**config.mk**
```make
export PLATFORM = ihp-sg13g2
export DESIGN_NAME = hit_frame_serializer
export DESIGN_NICKNAME = d
export VERILOG_FILES = /design/src/rtl/hit_frame_serializer.sv
export SDC_FILE = /design/constraint.sdc
export NUM_CORES = 1
export LEC_CHECK = 0
export BUFFER_PORTS_ARGS = -buffer_cell sg13g2_buf_2
export CELL_PAD_IN_SITES_DETAIL_PLACEMENT = 1
export CELL_PAD_IN_SITES_GLOBAL_PLACEMENT = 1
export CORE_MARGIN = 24
export CORE_UTILIZATION = 35
export CTS_CLUSTER_DIAMETER = 80
export DETAILED_ROUTE_END_ITERATION = 8
export PLACE_DENSITY_LB_ADDON = 0.1
export RECOVER_POWER = 50
export SYNTH_ARGS = -nofsm -noshare
export SYNTH_HDL_FRONTEND = slang
export SYNTH_SLANG_ARGS = --single-unit
```
**constraint.sdc**
```tcl
create_clock -name CLK -period 3.8 [get_ports CLK]
set_clock_uncertainty 0.15 [all_clocks]
set_input_delay 0.76 -clock CLK [delete_from_list [all_inputs] [get_ports CLK]]
set_output_delay 0.76 -clock CLK [all_outputs]
set_load 0.01 [all_outputs]
```
**src/rtl/hit_frame_serializer.sv**
```systemverilog
// Sticky per-channel hit latches snapshotted into a framed serial word.
// Optional trailing even-parity bit enabled by defining PARITY_EN.
module hit_frame_serializer #(
    parameter int              N_CH    = 16,
    parameter int              HDR_W   = 4,
    parameter logic [HDR_W-1:0] HDR_VAL = 4'b1010,
    parameter bit              INVERT  = 1'b1
) (
    input  logic            CLK,
    input  logic            RST,
    input  logic [N_CH-1:0] HIT,
    input  logic            ARM,
    input  logic            START,
    output logic            Q,
    output logic            BUSY,
    output logic            DONE
);

`ifdef PARITY_EN
    localparam int P = 1;
`else
    localparam int P = 0;
`endif
    localparam int L  = HDR_W + N_CH + P;
    localparam int CW = $clog2(L + 1);

    typedef enum logic [1:0] {
        S_IDLE,
        S_SHIFT,
        S_DONE
    } state_t;

    state_t          state_q;
    logic [L-1:0]    shift_q;
    logic [CW-1:0]   cnt_q;
    logic            busy_q;
    logic            done_q;
    logic [N_CH-1:0] latch_q;
    logic [N_CH-1:0] latch_d;
    logic [N_CH-1:0] hit_n;
    logic [L-1:0]    frame_d;
    logic            accept;

    assign hit_n  = INVERT ? ~HIT : HIT;
    // The DONE cycle may accept so a held START gives an L+1 cycle period.
    assign accept = START && (state_q != S_SHIFT);

`ifdef PARITY_EN
    assign frame_d = {HDR_VAL, latch_q, ^latch_q};
`else
    assign frame_d = {HDR_VAL, latch_q};
`endif

    // Next latch: snapshot restarts accumulation, otherwise sticky OR.
    always_comb begin
        latch_d = latch_q;
        if (accept) begin
            latch_d = ARM ? hit_n : '0;
        end else if (ARM) begin
            latch_d = latch_q | hit_n;
        end
    end

    // Hit latch register.
    always_ff @(posedge CLK or posedge RST) begin
        if (RST) begin
            latch_q <= '0;
        end else begin
            latch_q <= latch_d;
        end
    end

    // Frame FSM with registered BUSY/DONE and the shift register.
    always_ff @(posedge CLK or posedge RST) begin
        if (RST) begin
            state_q <= S_IDLE;
            shift_q <= '0;
            cnt_q   <= '0;
            busy_q  <= 1'b0;
            done_q  <= 1'b0;
        end else begin
            unique case (state_q)
                S_IDLE, S_DONE: begin
                    done_q <= 1'b0;
                    if (accept) begin
                        shift_q <= frame_d;
                        cnt_q   <= '0;
                        busy_q  <= 1'b1;
                        state_q <= S_SHIFT;
                    end else begin
                        busy_q  <= 1'b0;
                        state_q <= S_IDLE;
                    end
                end
                S_SHIFT: begin
                    shift_q <= shift_q << 1;
                    if (cnt_q == CW'(L - 1)) begin
                        busy_q  <= 1'b0;
                        done_q  <= 1'b1;
                        state_q <= S_DONE;
                    end else begin
                        cnt_q <= cnt_q + CW'(1);
                    end
                end
                default: begin
                    busy_q  <= 1'b0;
                    done_q  <= 1'b0;
                    state_q <= S_IDLE;
                end
            endcase
        end
    end

    assign Q    = busy_q & shift_q[L-1];
    assign BUSY = busy_q;
    assign DONE = done_q;

endmodule

```
==> results of run 1 <==
cell usage after synthesis (2+ instances only):
master	instances	share of area, %
sg13g2_dfrbpq_1	43	59
sg13g2_inv_1	43	6.6
sg13g2_mux2_1	28	14
sg13g2_a22oi_1	22	6.7
sg13g2_a21o_1	4	1.4
sg13g2_and2_1	3	0.77
sg13g2_buf_2	3	0.77
sg13g2_nand2_1	3	0.61
sg13g2_nor2_1	3	0.61
sg13g2_nor2b_1	3	0.77
sg13g2_o21ai_1	3	0.77
sg13g2_a221oi_1	2	0.82
sg13g2_buf_1	2	0.41
sg13g2_nor3_1	2	0.51
routing by layer:
metal,part of all wire (%),vias up
Metal1,-,707
Metal2,56,613
Metal3,44,5
Metal4,0.38,0
Metal5,0,-
flip-flops by register name, summed over array words and instances, names as in the netlist:
signal   cells
BUSY         1
cnt_q        5
latch_q     16
shift_q     20
state_q      1
worst max-delay path by stage:
stage                     startpoint           to  slack [ps]  depth (start not counted)
final                          START   shift_q[7]        2210                          5
after global routing            BUSY            Q        2150                          2
after CTS                       BUSY            Q        2200                          2
after detailed placement         RST  shift_q[18]        2010                          4
after global placement           RST  shift_q[18]        2040                          4
after floorplan                  RST         BUSY        1930                          1
power groups by stage:
stage / logic [mW] / registers, mW / clock network [mW]
6_report: 0.334 / 0.944 / 0.192
5_1_grt: 0.378 / 0.964 / 0.219
4_1_cts: 0.344 / 0.950 / 0.199
3_5_place_dp: 0.344 / 0.956 / 0
3_3_place_gp: 0.330 / 0.951 / 0
2_1_floorplan: 0.292 / 0.925 / 0
final cells by class:
type                            instances  share of cell area [%]
Sequential cell                        43                    54.3
Multi-Input combinational cell         82                    27.5
Timing Repair Buffer                   38                    8.10
Inverter                               43                    6.04
Clock buffer                            9                    3.37
Clock inverter                          5                   0.702
metrics by stage:
stage | utilization [%] | power (mW)
after CTS | 41.1 | 1.49
after global routing | 40.9 | 1.56
after global placement | 39.4 | 1.28
after detailed placement | 39.4 | 1.30
after floorplan | - | 1.22
final | 40.9 | 1.47
tightest hold or removal path, stage by stage (launching register included):
cell and delay, ps:
sg13g2_dfrbpq_1 180, sg13g2_inv_1 30, sg13g2_a22oi_1 40
cell families (layout without fill, tap and decap cells):
logic type,Yosys count,count (layout),share of synthesized area (%)
AND/OR/NAND/NOR,22,22,6.04
AO/OA/AOI/OAI,32,32,10.0
buffers and inverters,51,95,10.1
multiplexers,28,28,14.3
flip-flops,43,43,59.5
==> flow_summary.ini, run 1 <==
[run_status]
outcome = complete, no violations

[finish]
layout_common_cells = sg13g2_inv_1, sg13g2_dfrbpq_1, sg13g2_mux2_1
finalNonFillerCells = 220
nFillCells = 644
area_of_the_multi_input_gates_mm2 = 0.00107
num_antenna_cells = 0
final_net_count = 237
synthToLayoutAreaGrowth_pct = 9.42
final_layout_size_suffix_gt1_share_pct = 14.1
seq_area_mm2 = 0.00211
design_area_mm2 = 0.00388
final_common_cell = sg13g2_inv_1

[global_route]
groute.layer.metal3.usage_pct = 6.08
grt_max_degree = 9
gr_peak_layer = Metal2
antenna_found_initial = 0
metal4_capacity_usage_during_global_routing_pct = 0
grt_total_ovfl = 0
grt_first_pass_wirelength_mm = 9.53
gr-usage-metal2_pct = 10.3
global_route.usage.total_pct = 3.97
grt_pass1_vias = 1504

[synthesis]
synth.yosys.seq_area_share_pct = 59.5
postSynth.topFlopCell = sg13g2_dfrbpq_1
ys.warnings.count = 1
post_synthesis_instance_area_mm2 = 0.00354
synthesis.instances = 176
yosys_register_bits = 43
syn_avg_cell_area_um2 = 20.1
synthDistinctLibCells = 26
synth_fp_nets = 196

[worst_setup_path]
cp_slowest_cell = sg13g2_buf_1
setup_crit_path_kind = in -> reg
slowest_stage_delay_on_critical_path_ps = 230
worst_path_top_cell_family_by_delay = buffers and inverters
worstPathCellList = buf_1, nand2b_1, buf_1, mux2_1, mux2_1
critical_path.endpoint_type = register
worstReg2RegEnd = shift_q[7]
critPathLaunchType = primary input
ff2ff_setup_slack_ps = 2430
launch_point_of_the_worst_reg_to_reg_path = BUSY
timing.critical_path.arrival_ps = 1560
crit_path_max_fanout = 8
timing.critical_path.buf_inv = 2
required_ps = 3760
r2r.worst_path.cells = 4

[sta]
setup_viol_count_final = 0
worst-slew-pin-transition_ps = 230
clock.fmax_ghz = 0.628
final_max_slew_viol_count = 0
slew-limit-headroom_pct = 90.8
final_cycle_utilization_of_the_critical_path_pct = 41.9
grt_setup_unrepaired = no
final_critical_path_setup_slack_ps = 2210
period_minus_slack_ps = 1590
fanout_violations = 0
timing_hold_violations_final = 0
final.hold.worst_slack_ps = 144
setup_total_negative_slack_ps = 0

[min_path]
holdPathStages = 2
worstHoldEndpoint = shift_q[19]
worst_hold_startpoint = shift_q[19]
holdCritPathClass = reg -> reg

[power]
pwr-share-seq_pct = 64.2
swShare_pct = 22.0
power.combinational.fraction_pct = 22.7
internal_dissipation_mw = 1.15
power.ir.vdd_worst_mv = 3.03
power.share.clock_pct = 13.1
power.leakage_nw = 351
switching_power_mw = 0.323
power.density_mw_per_mm2 = 379

[floorplan]
floorplan.io_pins = 23
starting_utilization_of_the_core_area_pct = 37.4
die_h_um = 149
taps = 0
placeableCoreArea_mm2 = 0.00948
floorplan.rows = 25
die_area_mm2 = 0.0221
horiz_die_dim_um = 149

[clocking]
clk-insertion-delay-late_ps = 230
clkSlewWorstSetupHoldPaths_ps = 40
tritoncts = built
post_cts.resized_instances = 0
cts_inserted_buffers = 9
cts_num_sinks = 43
cts_post_setup_buffers_inserted = 0
cts_root_buf = sg13g2_buf_4
ctsHtreeMaxLevel = 3
cts_hold_buffers = 0
clock_tree.buffer_depth = 2

[run]
max_cap_viol_count = 0

[route]
totalWireLength_mm = 5.84
wire_per_inst_um = 26.5
drt_first_pass_iters = 4
detailroute.wirelength.metal4_um = 22
drt-vias-per-instance = 6.02
drt_iter0_markers = 72
drc = 0
wl_metal2_mm = 3.27
detailroute.via_count = 1325
metal3WireLength_mm = 2.55
antenna_left = 0

[placement]
gpl.final_weighted_congestion = 0.472
numPortBuffers = 22
detailed_place.area_mm2 = 0.00373
place_ws_ps = 2010
post-dp-hpwl_mm = 4.52
dpl.cell_count = 206
No activity file was read; power rests on OpenSTA's default activity.
==> run 2: changes to the inputs <==
- clock period: 3.8 -> 1.65 ns (I/O delays scaled with it)
==> run 2 against run 1 <==
Sequential power is 130% higher. Sequential share of layout area is 0.48 points lower. Via count is 0.23% lower. Clock-buffer cell count stayed put. Largest cell class unchanged. Die area stayed put. Critical path type is now reg -> reg. Register-to-register slack worse by 2000 ps.
==> flow_summary.ini, run 2 (synthesis results as in run 1) <==
[clocking]
ctsHtreeMaxLevel = 3
cts_root_buf = sg13g2_buf_4
clock_tree.buffer_depth = 2
cts_hold_buffers = 0
cts_inserted_buffers = 9
clkSlewWorstSetupHoldPaths_ps = 40
cts_post_setup_buffers_inserted = 0
tritoncts = built
cts_num_sinks = 43
post_cts.resized_instances = 0
clk-insertion-delay-late_ps = 220

[run]
max_cap_viol_count = 0

[worst_setup_path]
timing.critical_path.arrival_ps = 1200
cp_slowest_cell = sg13g2_dfrbpq_1
critPathLaunchType = register
worstPathCellList = nand2b_1, buf_1, buf_1, nor2_1, a221oi_1, inv_1
critical_path.endpoint_type = register
crit_path_frequent_cell = sg13g2_buf_1
required_ps = 1610
launch_point_of_the_worst_reg_to_reg_path = BUSY
setup_crit_path_kind = reg -> reg
slowest_stage_delay_on_critical_path_ps = 220
crit_path_max_fanout = 6
cp-startpoint = BUSY

[sta]
clock.fmax_ghz = 0.803
fanout_violations = 0
final_cycle_utilization_of_the_critical_path_pct = 75.5
slew-limit-headroom_pct = 90.6
period_minus_slack_ps = 1250
setup_total_negative_slack_ps = 0
setup_viol_count_final = 0
final_max_slew_viol_count = 0
timing_hold_violations_final = 0
grt_setup_unrepaired = no
worst-slew-pin-transition_ps = 237

[placement]
post-dp-hpwl_mm = 4.48
numPortBuffers = 22
gpl.final_weighted_congestion = 0.471

[floorplan]
starting_utilization_of_the_core_area_pct = 37.4
die_h_um = 149
floorplan.rows = 25
taps = 0
horiz_die_dim_um = 149
placeableCoreArea_mm2 = 0.00948
die_area_mm2 = 0.0221
floorplan.io_pins = 23

[global_route]
antenna_found_initial = 0
grt_pass1_vias = 1481
grt_total_ovfl = 0
grt_max_degree = 9
global_route.usage.total_pct = 3.77
grt_first_pass_wirelength_mm = 9.15

[route]
totalWireLength_mm = 5.64
antenna_left = 0
wire_per_inst_um = 25.3
detailroute.via_count = 1322
wl_metal2_mm = 3.09
drt_first_pass_iters = 4
drt-vias-per-instance = 5.93
drc = 0
metal3WireLength_mm = 2.53
drt_iter0_markers = 55
detailroute.wirelength.metal4_um = 17

[finish]
top_register = shift_q
num_antenna_cells = 0
largest_register_ffs = 20
synthToLayoutAreaGrowth_pct = 10.4
final_layout_size_suffix_gt1_share_pct = 15.7
final_net_count = 240
layout_common_cells = sg13g2_inv_1, sg13g2_dfrbpq_1, sg13g2_mux2_1
layout_top_registers = shift_q x20, latch_q x16, cnt_q x5
final_common_cell = sg13g2_inv_1

[power]
internal_dissipation_mw = 2.65
power.combinational.fraction_pct = 23.1
power.leakage_nw = 344
power.share.clock_pct = 12.9
power.ir.vdd_worst_mv = 4.84
power.density_mw_per_mm2 = 867
report.power.total_mw = 3.39
swShare_pct = 21.8
switching_power_mw = 0.741
pwr-share-seq_pct = 64.0

[min_path]
holdCritPathClass = reg -> reg
worst_hold_startpoint = shift_q[17]

[run_status]
outcome = complete, no violations
run 2: changes by cell type in the layout (fill, tap and decap cells not counted):
| cell | before | now |
|---|---|---|
| sg13g2_nor2_1 | 4 | 3 |
| sg13g2_buf_1 | 17 | 18 |
| sg13g2_buf_2 | 21 | 23 |
| sg13g2_nand2b_1 | 2 | 1 |
| sg13g2_nand2b_2 | 0 | 1 |
| sg13g2_nor2_2 | 0 | 1 |
run 2: layer usage:
| layer | GRT usage [%] | up-vias | share of wire, % |
|---|---|---|---|
| Metal1 | - | 712 | - |
| Metal2 | 9.30 | 606 | 55 |
| Metal3 | 6.13 | 4 | 45 |
| Metal4 | 0 | 0 | 0.30 |
| Metal5 | 0 | - | 0 |
run 2: metrics by stage:
step                      cells  setup slack, ps  utilization, %  area (µm²)  hold slack (ps)
after CTS                   223              369            41.3        3920              146
after global routing        223              299            41.3        3910              147
after floorplan             176              212               -        3540              112
after detailed placement    209              298            39.7        3760              133
after global placement      209              382            39.7        3760              137
final                       223              405            41.3        3910              141
run 2: critical path: cells and delay by family (launching register included):
| family | cells | cell delay [ps] |
|---|---|---|
| compound gates | 1 | 150 |
| buf+inv | 3 | 400 |
| flops | 1 | 220 |
| simple gates | 2 | 190 |
run 2: layout make-up:
cell class / count / area [µm²]
fill: 661 / 5570
sequential: 43 / 2110
multi-input combinational: 82 / 1070
timing repair buffer: 41 / 339
inverter: 43 / 234
clock buffer: 9 / 131
clock inverter: 5 / 27.2
run 2: path summary, 6_finish.rpt:
kind                       cells past startpoint  slack, ps           to
max reg2reg                                    6        400     cnt_q[4]
min                                            2        140  shift_q[17]
max in group asynchronous                      4        620         BUSY
min reg2reg                                    2        140  shift_q[17]
max                                            6        400     cnt_q[4]
min in group asynchronous                      2        270   shift_q[9]
run 2: power by group through the flow:
stage	combinational, mW	clock, mW	sequential (mW)
global placement	0.768	0	2.19
detailed placement	0.793	0	2.19
global route	0.878	0.506	2.21
CTS	0.797	0.461	2.18
floorplan	0.674	0	2.13
finish	0.784	0.438	2.17
